File: src/rtl/sr_pkg.sv
// Shared definitions for the shift-register window scheduler and the window mux checkers:
// FSM states, the permutation codes, and the (row phase, column phase) -> code map.
package sr_pkg;

  typedef enum logic [2:0] {
    S_IDLE,
    S_PRIME,
    S_RUN,
    S_REFILL,
    S_FIN
  } state_t;

  localparam logic [2:0] MUX_R0C0 = 3'b000;
  localparam logic [2:0] MUX_R0C1 = 3'b001;
  localparam logic [2:0] MUX_R1C0 = 3'b011;
  localparam logic [2:0] MUX_R1C1 = 3'b010;
  localparam logic [2:0] MUX_R2C0 = 3'b100;
  localparam logic [2:0] MUX_R2C1 = 3'b101;

  // Row phase 3 cannot occur; it falls back to the identity code.
  function automatic logic [2:0] mux_code(input logic [1:0] r, input logic c);
    logic [2:0] code;
    case (r)
      2'd0:    code = c ? MUX_R0C1 : MUX_R0C0;
      2'd1:    code = c ? MUX_R1C1 : MUX_R1C0;
      2'd2:    code = c ? MUX_R2C1 : MUX_R2C0;
      default: code = MUX_R0C0;
    endcase
    return code;
  endfunction

endpackage

File: src/rtl/sr_win_sched.sv
// Window scheduler: primes the 3-row register array, walks the COL_NUM x ROW_NUM grid,
// refills the oldest row at each row change and steers the window mux by circular phase.
module sr_win_sched
  import sr_pkg::*;
#(
  parameter int CW = 8
) (
  input  logic          CLK,
  input  logic          RST,
  input  logic          START,
  input  logic [CW-1:0] COL_NUM,
  input  logic [CW-1:0] ROW_NUM,
  output logic          REG_WR_EN,
  output logic [1:0]    REG_WR_ROW,
  output logic [2:0]    CTRL_MUX_6_1,
  output logic          OPU_VALID,
  input  logic          OPU_READY,
  output logic          BUSY,
  output logic          DONE
);

  state_t        state, state_nxt;
  logic [CW-1:0] col_lim, col_lim_nxt;
  logic [CW-1:0] row_lim, row_lim_nxt;
  logic [CW-1:0] x, x_nxt;
  logic [CW-1:0] y, y_nxt;
  logic [1:0]    rph, rph_nxt;
  logic          cph, cph_nxt;
  logic [1:0]    pcnt, pcnt_nxt;
  logic          hs;

  logic          wr_en_nxt;
  logic [1:0]    wr_row_nxt;
  logic [2:0]    mux_nxt;
  logic          valid_nxt;
  logic          busy_nxt;
  logic          done_nxt;

  assign hs = OPU_VALID & OPU_READY;

  always_comb begin
    state_nxt   = state;
    col_lim_nxt = col_lim;
    row_lim_nxt = row_lim;
    x_nxt       = x;
    y_nxt       = y;
    rph_nxt     = rph;
    cph_nxt     = cph;
    pcnt_nxt    = pcnt;

    case (state)
      S_IDLE: begin
        if (START) begin
          if (COL_NUM != '0 && ROW_NUM != '0) begin
            // Limits are stored as size-1 so a full-scale size never overflows.
            col_lim_nxt = COL_NUM - CW'(1);
            row_lim_nxt = ROW_NUM - CW'(1);
            x_nxt       = '0;
            y_nxt       = '0;
            rph_nxt     = 2'd0;
            cph_nxt     = 1'b0;
            pcnt_nxt    = 2'd0;
            state_nxt   = S_PRIME;
          end else begin
            state_nxt = S_FIN;
          end
        end
      end
      S_PRIME: begin
        if (pcnt == 2'd2) state_nxt = S_RUN;
        else              pcnt_nxt  = pcnt + 2'd1;
      end
      S_RUN: begin
        if (hs) begin
          if (x != col_lim) begin
            x_nxt   = x + CW'(1);
            cph_nxt = ~cph;
          end else if (y != row_lim) begin
            x_nxt     = '0;
            cph_nxt   = 1'b0;
            y_nxt     = y + CW'(1);
            state_nxt = S_REFILL;
          end else begin
            state_nxt = S_FIN;
          end
        end
      end
      S_REFILL: begin
        rph_nxt   = (rph == 2'd2) ? 2'd0 : rph + 2'd1;
        state_nxt = S_RUN;
      end
      S_FIN:   state_nxt = S_IDLE;
      default: state_nxt = S_IDLE;
    endcase

    // Outputs are derived from the upcoming state so they can be registered.
    wr_en_nxt  = (state_nxt == S_PRIME) || (state_nxt == S_REFILL);
    wr_row_nxt = 2'd0;
    if (state_nxt == S_PRIME)  wr_row_nxt = pcnt_nxt;
    if (state_nxt == S_REFILL) wr_row_nxt = rph_nxt;
    valid_nxt  = (state_nxt == S_RUN);
    mux_nxt    = valid_nxt ? mux_code(rph_nxt, cph_nxt) : 3'b000;
    busy_nxt   = (state_nxt == S_PRIME) || (state_nxt == S_RUN) || (state_nxt == S_REFILL);
    done_nxt   = (state_nxt == S_FIN);
  end

  always_ff @(posedge CLK) begin
    if (RST) begin
      state        <= S_IDLE;
      REG_WR_EN    <= 1'b0;
      REG_WR_ROW   <= 2'd0;
      CTRL_MUX_6_1 <= 3'b000;
      OPU_VALID    <= 1'b0;
      BUSY         <= 1'b0;
      DONE         <= 1'b0;
    end else begin
      state        <= state_nxt;
      REG_WR_EN    <= wr_en_nxt;
      REG_WR_ROW   <= wr_row_nxt;
      CTRL_MUX_6_1 <= mux_nxt;
      OPU_VALID    <= valid_nxt;
      BUSY         <= busy_nxt;
      DONE         <= done_nxt;
    end
  end

  // Position counters are reinitialised at every accepted START.
  always_ff @(posedge CLK) begin
    col_lim <= col_lim_nxt;
    row_lim <= row_lim_nxt;
    x       <= x_nxt;
    y       <= y_nxt;
    rph     <= rph_nxt;
    cph     <= cph_nxt;
    pcnt    <= pcnt_nxt;
  end

endmodule
File: config.mk
export PLATFORM = asap7
export DESIGN_NAME = sr_win_sched
export DESIGN_NICKNAME = d
export VERILOG_FILES = /design/src/rtl/sr_pkg.sv /design/src/rtl/sr_win_sched.sv
export SDC_FILE = /design/constraint.sdc
export NUM_CORES = 1
export LEC_CHECK = 0
export ABC_AREA = 1
export CORE_MARGIN = 0.75
export CORE_UTILIZATION = 30
export CORNER = TC
export CTS_CLUSTER_SIZE = 14
export DETAILED_ROUTE_END_ITERATION = 6
export DONT_BUFFER_PORTS = 1
export SYNTH_ARGS = -nofsm -noshare
export SYNTH_HDL_FRONTEND = slang
export SYNTH_SLANG_ARGS = --single-unit
File: constraint.sdc
# times in ps, capacitances in fF
create_clock -name CLK -period 840 [get_ports CLK]
set_clock_uncertainty 5 [all_clocks]
set_input_delay 42 -clock CLK [delete_from_list [all_inputs] [get_ports CLK]]
set_output_delay 42 -clock CLK [all_outputs]
set_load 10 [all_outputs]
==> impl_metrics.toml, run 1 <==
[timing]
worstMarginPinSlew_ps = 119
rsz0062_at_grt = "no"
setup_viol = 0
period_share_pct = 40.5
min_period_ps = 341
slew_headroom_pct = 62.8
max_freq_mhz = 2940
slew_viol_final = 0
worst_hold_slack_ps = 1.24
finalHoldViolCount = 0
tns_ps = 0

[worst_setup_path]
crit_chain = "INVx1, NOR2x1, AND2x4, INVx3, NOR2x2, INVx1, OAI21x1, BUFx2"
crit_path_end_kind = "flip-flop"
cp_common_cell = "INVx1"
crit_type = "reg2reg"
required_ps = 883
crit_fanout = 27
cp_slowest_cell = "DFFHQNx1"
crit_path_start_kind = "flip-flop"
slowest_delay_ps = 79
worstPathArrival_ps = 383

[power]
pwr-share-clk_pct = 23.4
sequentialPowerShare_pct = 40.1
p_per_area_nw_per_um2 = 5150
p_sw_uw = 88.3
pwr-share-comb_pct = 36.5
ir_drop_v = 0.00139
power.total_uw = 253
swShare_pct = 34.9
intPower_uw = 165
p_leak_uw = 0.0393

[clock_network]
clock_sinks = 48
clk_pin_slew_worst_paths_ps = 32
h-tree-depth = 2
cts_resized = 0
cts_tree = "built"
cts_setup_buffers = 0
cts_hold_buffers = 11
root_buffer = "BUFx4"
clock_tree.buffer_depth = 2
clock_latency_ps = 61
cts_buffers = 5

[layout]
insertedDiodeCount = 0
fillers = 678
area_growth_pct = 11.7
finalNetCount = 378
drive_gt1_share_pct = 30.4
fin_area_um2 = 49.1
postLayoutCoreUtil_pct = 34.2

[synthesis]
synth_comb_area_leader = "simple AND/OR/NAND/NOR gates"
yosysWarnings = 1
synth_adder_area_share_pct = 0
synthArstFlopShare_pct = 0
synth_ff_type = "DFFHQNx1"
syn-num-nets = 356
synth_cells = 336
synth.distinct_cells = 33
synth_compound_area_share_pct = 17.9
ys_seq_area_share_pct = 31.8
syn_area_per_cell_um2 = 0.131
synth-xor-area-share_pct = 13.9
synth.ff_latch_count = 48
syn_area_um2 = 44.0
synth-simple-area-share_pct = 30.5

[placement]
globalplace.congestion = 0.524
placed_area_um2 = 46.3
numPortBuffers = 0
dp_hpwl_um = 552

[detailed_routing]
drt_wl_total_um = 666
vias = 2529
wire_per_inst_um = 1.49
detail_route.iter0.violations = 51
drc = 0
antenna_left = 0
avgViaCountPerCell = 5.66
firstDrtPassIters = 2

[floorplan]
rows = 44
initial_core_util_pct = 30.6
core_um2 = 144
die_area_um2 = 185
io-pin-count = 29
die_h_um = 13.6
dieWidth_um = 13.6

[run]
cap_violations = 0

[min_path]
hp-class = "in2reg"

[global_route]
grt_usage_pct = 4.80
grt_pass1_wl_um = 1120
grt_overflow_total = 0
grt_pass1_vias = 2448
grt_max_degree = 28

[outcome]
status = "completed"
## state kept, by name, indices dropped and copies added (netlist names)
signal        flops
BUSY              1
CTRL_MUX_6_1      3
DONE              1
OPU_VALID         1
REG_WR_ROW        2
col_lim           8
cph               1
pcnt              2
row_lim           8
rph               2
state             3
x                 8
y                 8
## routing by layer
layer / track usage, % / wire, um
M4: 1.59 / 40
M5: 1.25 / 13
M2: 11.6 / 309
M3: 8.96 / 303
M6: 0 / 0
M7: 0 / 0
## power by group through the flow
stage | Clock (uW) | Sequential (uW) | Combinational, uW
final | 59.2 | 101 | 92.2
after global routing | 62.3 | 103 | 97.0
after CTS | 59.8 | 102 | 92.1
after detailed placement | 0 | 105 | 90.0
after global placement | 0 | 105 | 89.5
after floorplan | 0 | 103 | 84.9
## layout make-up
class	count	area [um^2]	share of cell area, %
inverter	49	2.36	4.81
clock buffer	7	1.39	2.82
timing repair buffer	18	1.31	2.67
sequential	48	14.0	28.5
clock inverter	1	0.102	0.208
tap	88	2.57	5.23
multi-input combinational	236	27.4	55.7
## cells in the mapped netlist, types with 4 or more instances
master / count / area (um^2)
INVx1: 40 / 1.75
XOR2x2: 14 / 2.25
NAND2x1: 26 / 2.27
AND3x1: 5 / 0.437
OAI21x1: 15 / 1.75
INVx3: 4 / 0.292
OR3x1: 4 / 0.350
NOR2x2: 15 / 2.19
NAND3x1: 8 / 1.28
AO21x1: 26 / 2.27
OA21x2: 9 / 0.919
DFFHQNx1: 48 / 14.0
AND2x4: 4 / 0.583
AND2x2: 6 / 0.525
AOI21x1: 18 / 2.10
XNOR2x1: 10 / 1.75
NAND2x2: 6 / 0.875
XNOR2x2: 12 / 1.92
INVx2: 4 / 0.233
AO21x2: 4 / 0.408
NOR2x1: 43 / 3.76
## cells in the final DEF (no fill, tap or decap), drive strengths merged, types with 2 or more instances in the layout
master / Yosys / layout
XOR2: 15 / 15
OA21: 9 / 9
XNOR2: 22 / 22
AO21: 30 / 30
OR3: 4 / 4
DFFHQN: 48 / 48
AND2: 10 / 10
INV: 49 / 50
NOR2: 58 / 58
OR2: 2 / 2
NAND2: 32 / 32
AND3: 5 / 5
OAI21: 15 / 15
NAND3: 10 / 10
BUF: 3 / 25
AOI21: 18 / 18
## metrics by stage
stage | setup WS [ps] | instances
2_1_floorplan | 557 | 336
3_3_place_gp | 514 | 421
3_5_place_dp | 508 | 421
4_1_cts | 502 | 440
5_1_grt | 485 | 447
6_report | 499 | 447
## logic make-up after synthesis
| logic type | count (synthesis) |
|---|---|
| flops | 48 |
| buf+inv | 52 |
| compound gates | 75 |
| simple gates | 124 |
| xor+xnor | 37 |
## critical path: cells and delay by family (launching register included)
family,cells,cell delay (ps)
AO/OA/AOI/OAI,1,20
flip-flops,1,79
AND/OR/NAND/NOR,3,106
buffers and inverters,4,113
## final timing paths
kind / from / endpoint / slack (ps) / cells after the start
setup reg to reg: state[1]$_SDFF_PP0_ / col_lim[0]$_DFFE_PP_ / 499 / 8
setup / recovery: state[1]$_SDFF_PP0_ / col_lim[0]$_DFFE_PP_ / 499 / 8
hold / removal: COL_NUM[0] / col_lim[1]$_DFFE_PP_ / 1 / 2
hold reg to reg: pcnt[1]$_DFF_P_ / pcnt[1]$_DFF_P_ / 50 / 1
Note: power is estimated with default switching activity, not from simulation.
==> run 2, diff against run 1 <==
Clock period 840 ps to 320 ps, I/O delays scaled along.
==> run 2 against run 1 <==
Core utilization increased by 1.2 points. Power increased by 150%. First-iteration DRC count decreased by 35%. Die area unchanged. Worst hold slack improved by 0.62 ps. Sequential share of layout area decreased by 0.98 points. Critical endpoint is now y[3]$_SDFFCE_PN0P_. Largest power group unchanged.
==> impl_metrics.toml, run 2 (same netlist as run 1, synthesis figures left out) <==
[outcome]
status = "completed"

[worst_setup_path]
crit_path_end_kind = "flip-flop"
slowest_delay_ps = 78
crit_path_end = "y[3]$_SDFFCE_PN0P_"
crit_fanout = 7
r2r_slack_ps = 19
r2r-start = "state[0]$_SDFF_PP0_"
crit_chain = "NAND2x2, NOR2x2, INVx4, AO21x2, AND2x4, AND2x4, AO21x2, NOR2x2"
worstPathArrival_ps = 343
cp-startpoint = "state[0]$_SDFF_PP0_"
crit_path_start_kind = "flip-flop"
worstRegToRegCells = 8
path_depth = 8
required_ps = 362
cp_slowest_cell = "DFFHQNx1"
path_buf_inv = 1
crit_type = "reg2reg"
r2r-end = "y[3]$_SDFFCE_PN0P_"
critPathTopFamily = "simple AND/OR/NAND/NOR gates"

[power]
p_sw_uw = 230
p_leak_uw = 0.0408
intPower_uw = 394
pwr-share-comb_pct = 40.8
sequentialPowerShare_pct = 42.8
p_per_area_nw_per_um2 = 12300
pwr-share-clk_pct = 16.4
ir_drop_v = 0.00236
swShare_pct = 36.8

[floorplan]
rows = 44
dieWidth_um = 13.6
core_um2 = 144
die_h_um = 13.6
die_area_um2 = 185
io-pin-count = 29
initial_core_util_pct = 30.6

[detailed_routing]
drt_wl_total_um = 682
avgViaCountPerCell = 5.53
vias = 2645
drc = 0
firstDrtPassIters = 2
antenna_left = 0
detail_route.iter0.violations = 33
wire_per_inst_um = 1.43

[clock_network]
cts_tree = "built"
cts_resized = 0
clock_sinks = 48
cts_buffers = 5
clk_pin_slew_worst_paths_ps = 27
clock_latency_ps = 59
clock_tree.buffer_depth = 2
h-tree-depth = 2
cts_setup_buffers = 0
root_buffer = "BUFx4"
cts_hold_buffers = 45

[timing]
slew_headroom_pct = 69.9
max_freq_mhz = 3330
min_period_ps = 301
rsz0062_at_grt = "no"
finalHoldViolCount = 0
setup_viol = 0
tns_ps = 0
slew_viol_final = 0
worstMarginPinSlew_ps = 96.2
period_share_pct = 93.9

[layout]
insertedDiodeCount = 0
drive_gt1_share_pct = 35.9
final_cell_mix = "48 x DFFHQNx1, 46 x BUFx2, 43 x NOR2x1, 40 x INVx1"
postLayoutCoreUtil_pct = 35.4
fillers = 654
final_common_cell = "DFFHQNx1"
area_growth_pct = 15.7
fin_cells = 478
finalNetCount = 409

[global_route]
grt_usage_pct = 5.05
grt_max_degree = 25
grt_pass1_vias = 2681
grt_overflow_total = 0
grt_pass1_wl_um = 1190

[min_path]
hp-class = "in2reg"
hold_path.startpoint = "COL_NUM[1]"

[run]
cap_violations = 0

[placement]
globalplace.congestion = 0.519
numPortBuffers = 0
dp_hpwl_um = 556
placed_cells = 425
## run 2: changes by cell type in the layout (fill, tap and decap cells not counted)
| cell | before | now |
|---|---|---|
| BUFx6f | 0 | 1 |
| INVx3 | 4 | 5 |
| BUFx3 | 0 | 3 |
| BUFx24 | 2 | 0 |
| BUFx2 | 18 | 46 |
| BUFx10 | 0 | 1 |
| INVx5 | 1 | 0 |
## run 2: worst register-to-register path, delay by kind of cell (launching register included)
kind                   cells  stage delay [ps]
buffers and inverters      1               19
AOI/OAI and AO/OA          2               71
DFF                        1               78
and+or+nand+nor            5              117
## run 2: worst min-delay path by stage
stage          cells after the start                        to
5_1_grt                            4      row_lim[3]$_DFFE_PP_
4_1_cts                            4      col_lim[3]$_DFFE_PP_
6_report                           4      col_lim[3]$_DFFE_PP_
3_3_place_gp                       1       state[2]$_SDFF_PP0_
3_5_place_dp                       1  REG_WR_ROW[0]$_SDFF_PP0_
2_1_floorplan                      1      col_lim[0]$_DFFE_PP_
## run 2: power by group through the flow
stage / combinational, uW / clock [uW] / sequential (uW)
after detailed placement: 240 / 0 / 276
final: 254 / 102 / 267
after CTS: 256 / 106 / 268
after global routing: 268 / 111 / 270
after floorplan: 223 / 0 / 270
after global placement: 238 / 0 / 275
## run 2: area by class of cell
type / count / area (um^2) / area share (%)
Clock inverter: 1 / 0.0729 / 0.143
Clock buffer: 7 / 0.787 / 1.55
Sequential cell: 48 / 14.0 / 27.5
Inverter: 49 / 2.36 / 4.65
Multi-Input combinational cell: 236 / 27.4 / 53.8
Timing Repair Buffer: 49 / 3.69 / 7.26
Tap cell: 88 / 2.57 / 5.05
## run 2: metrics by stage
step | cell area [um^2] | total power [uW] | hold slack, ps | setup WS, ps
finish | 50.8 | 624 | 1.86 | 19.5
global route | 50.8 | 649 | 1.75 | 8.69
CTS | 50.8 | 630 | 0.673 | 20.1
detailed placement | 46.7 | 516 | 7.09 | 19.6
global placement | 46.7 | 513 | 6.94 | 22.5
floorplan | 44.0 | 493 | 7.62 | 37.4
## run 2: layer usage
| metal | routed length, um | GRT usage [%] | share of wire (%) |
|---|---|---|---|
| M2 | 313 | 12.1 | 46 |
| M7 | 0 | 0 | 0 |
| M5 | 13 | 1.46 | 1.9 |
| M4 | 37 | 1.48 | 5.4 |
| M6 | 0 | 0 | 0 |
| M3 | 317 | 9.58 | 46 |
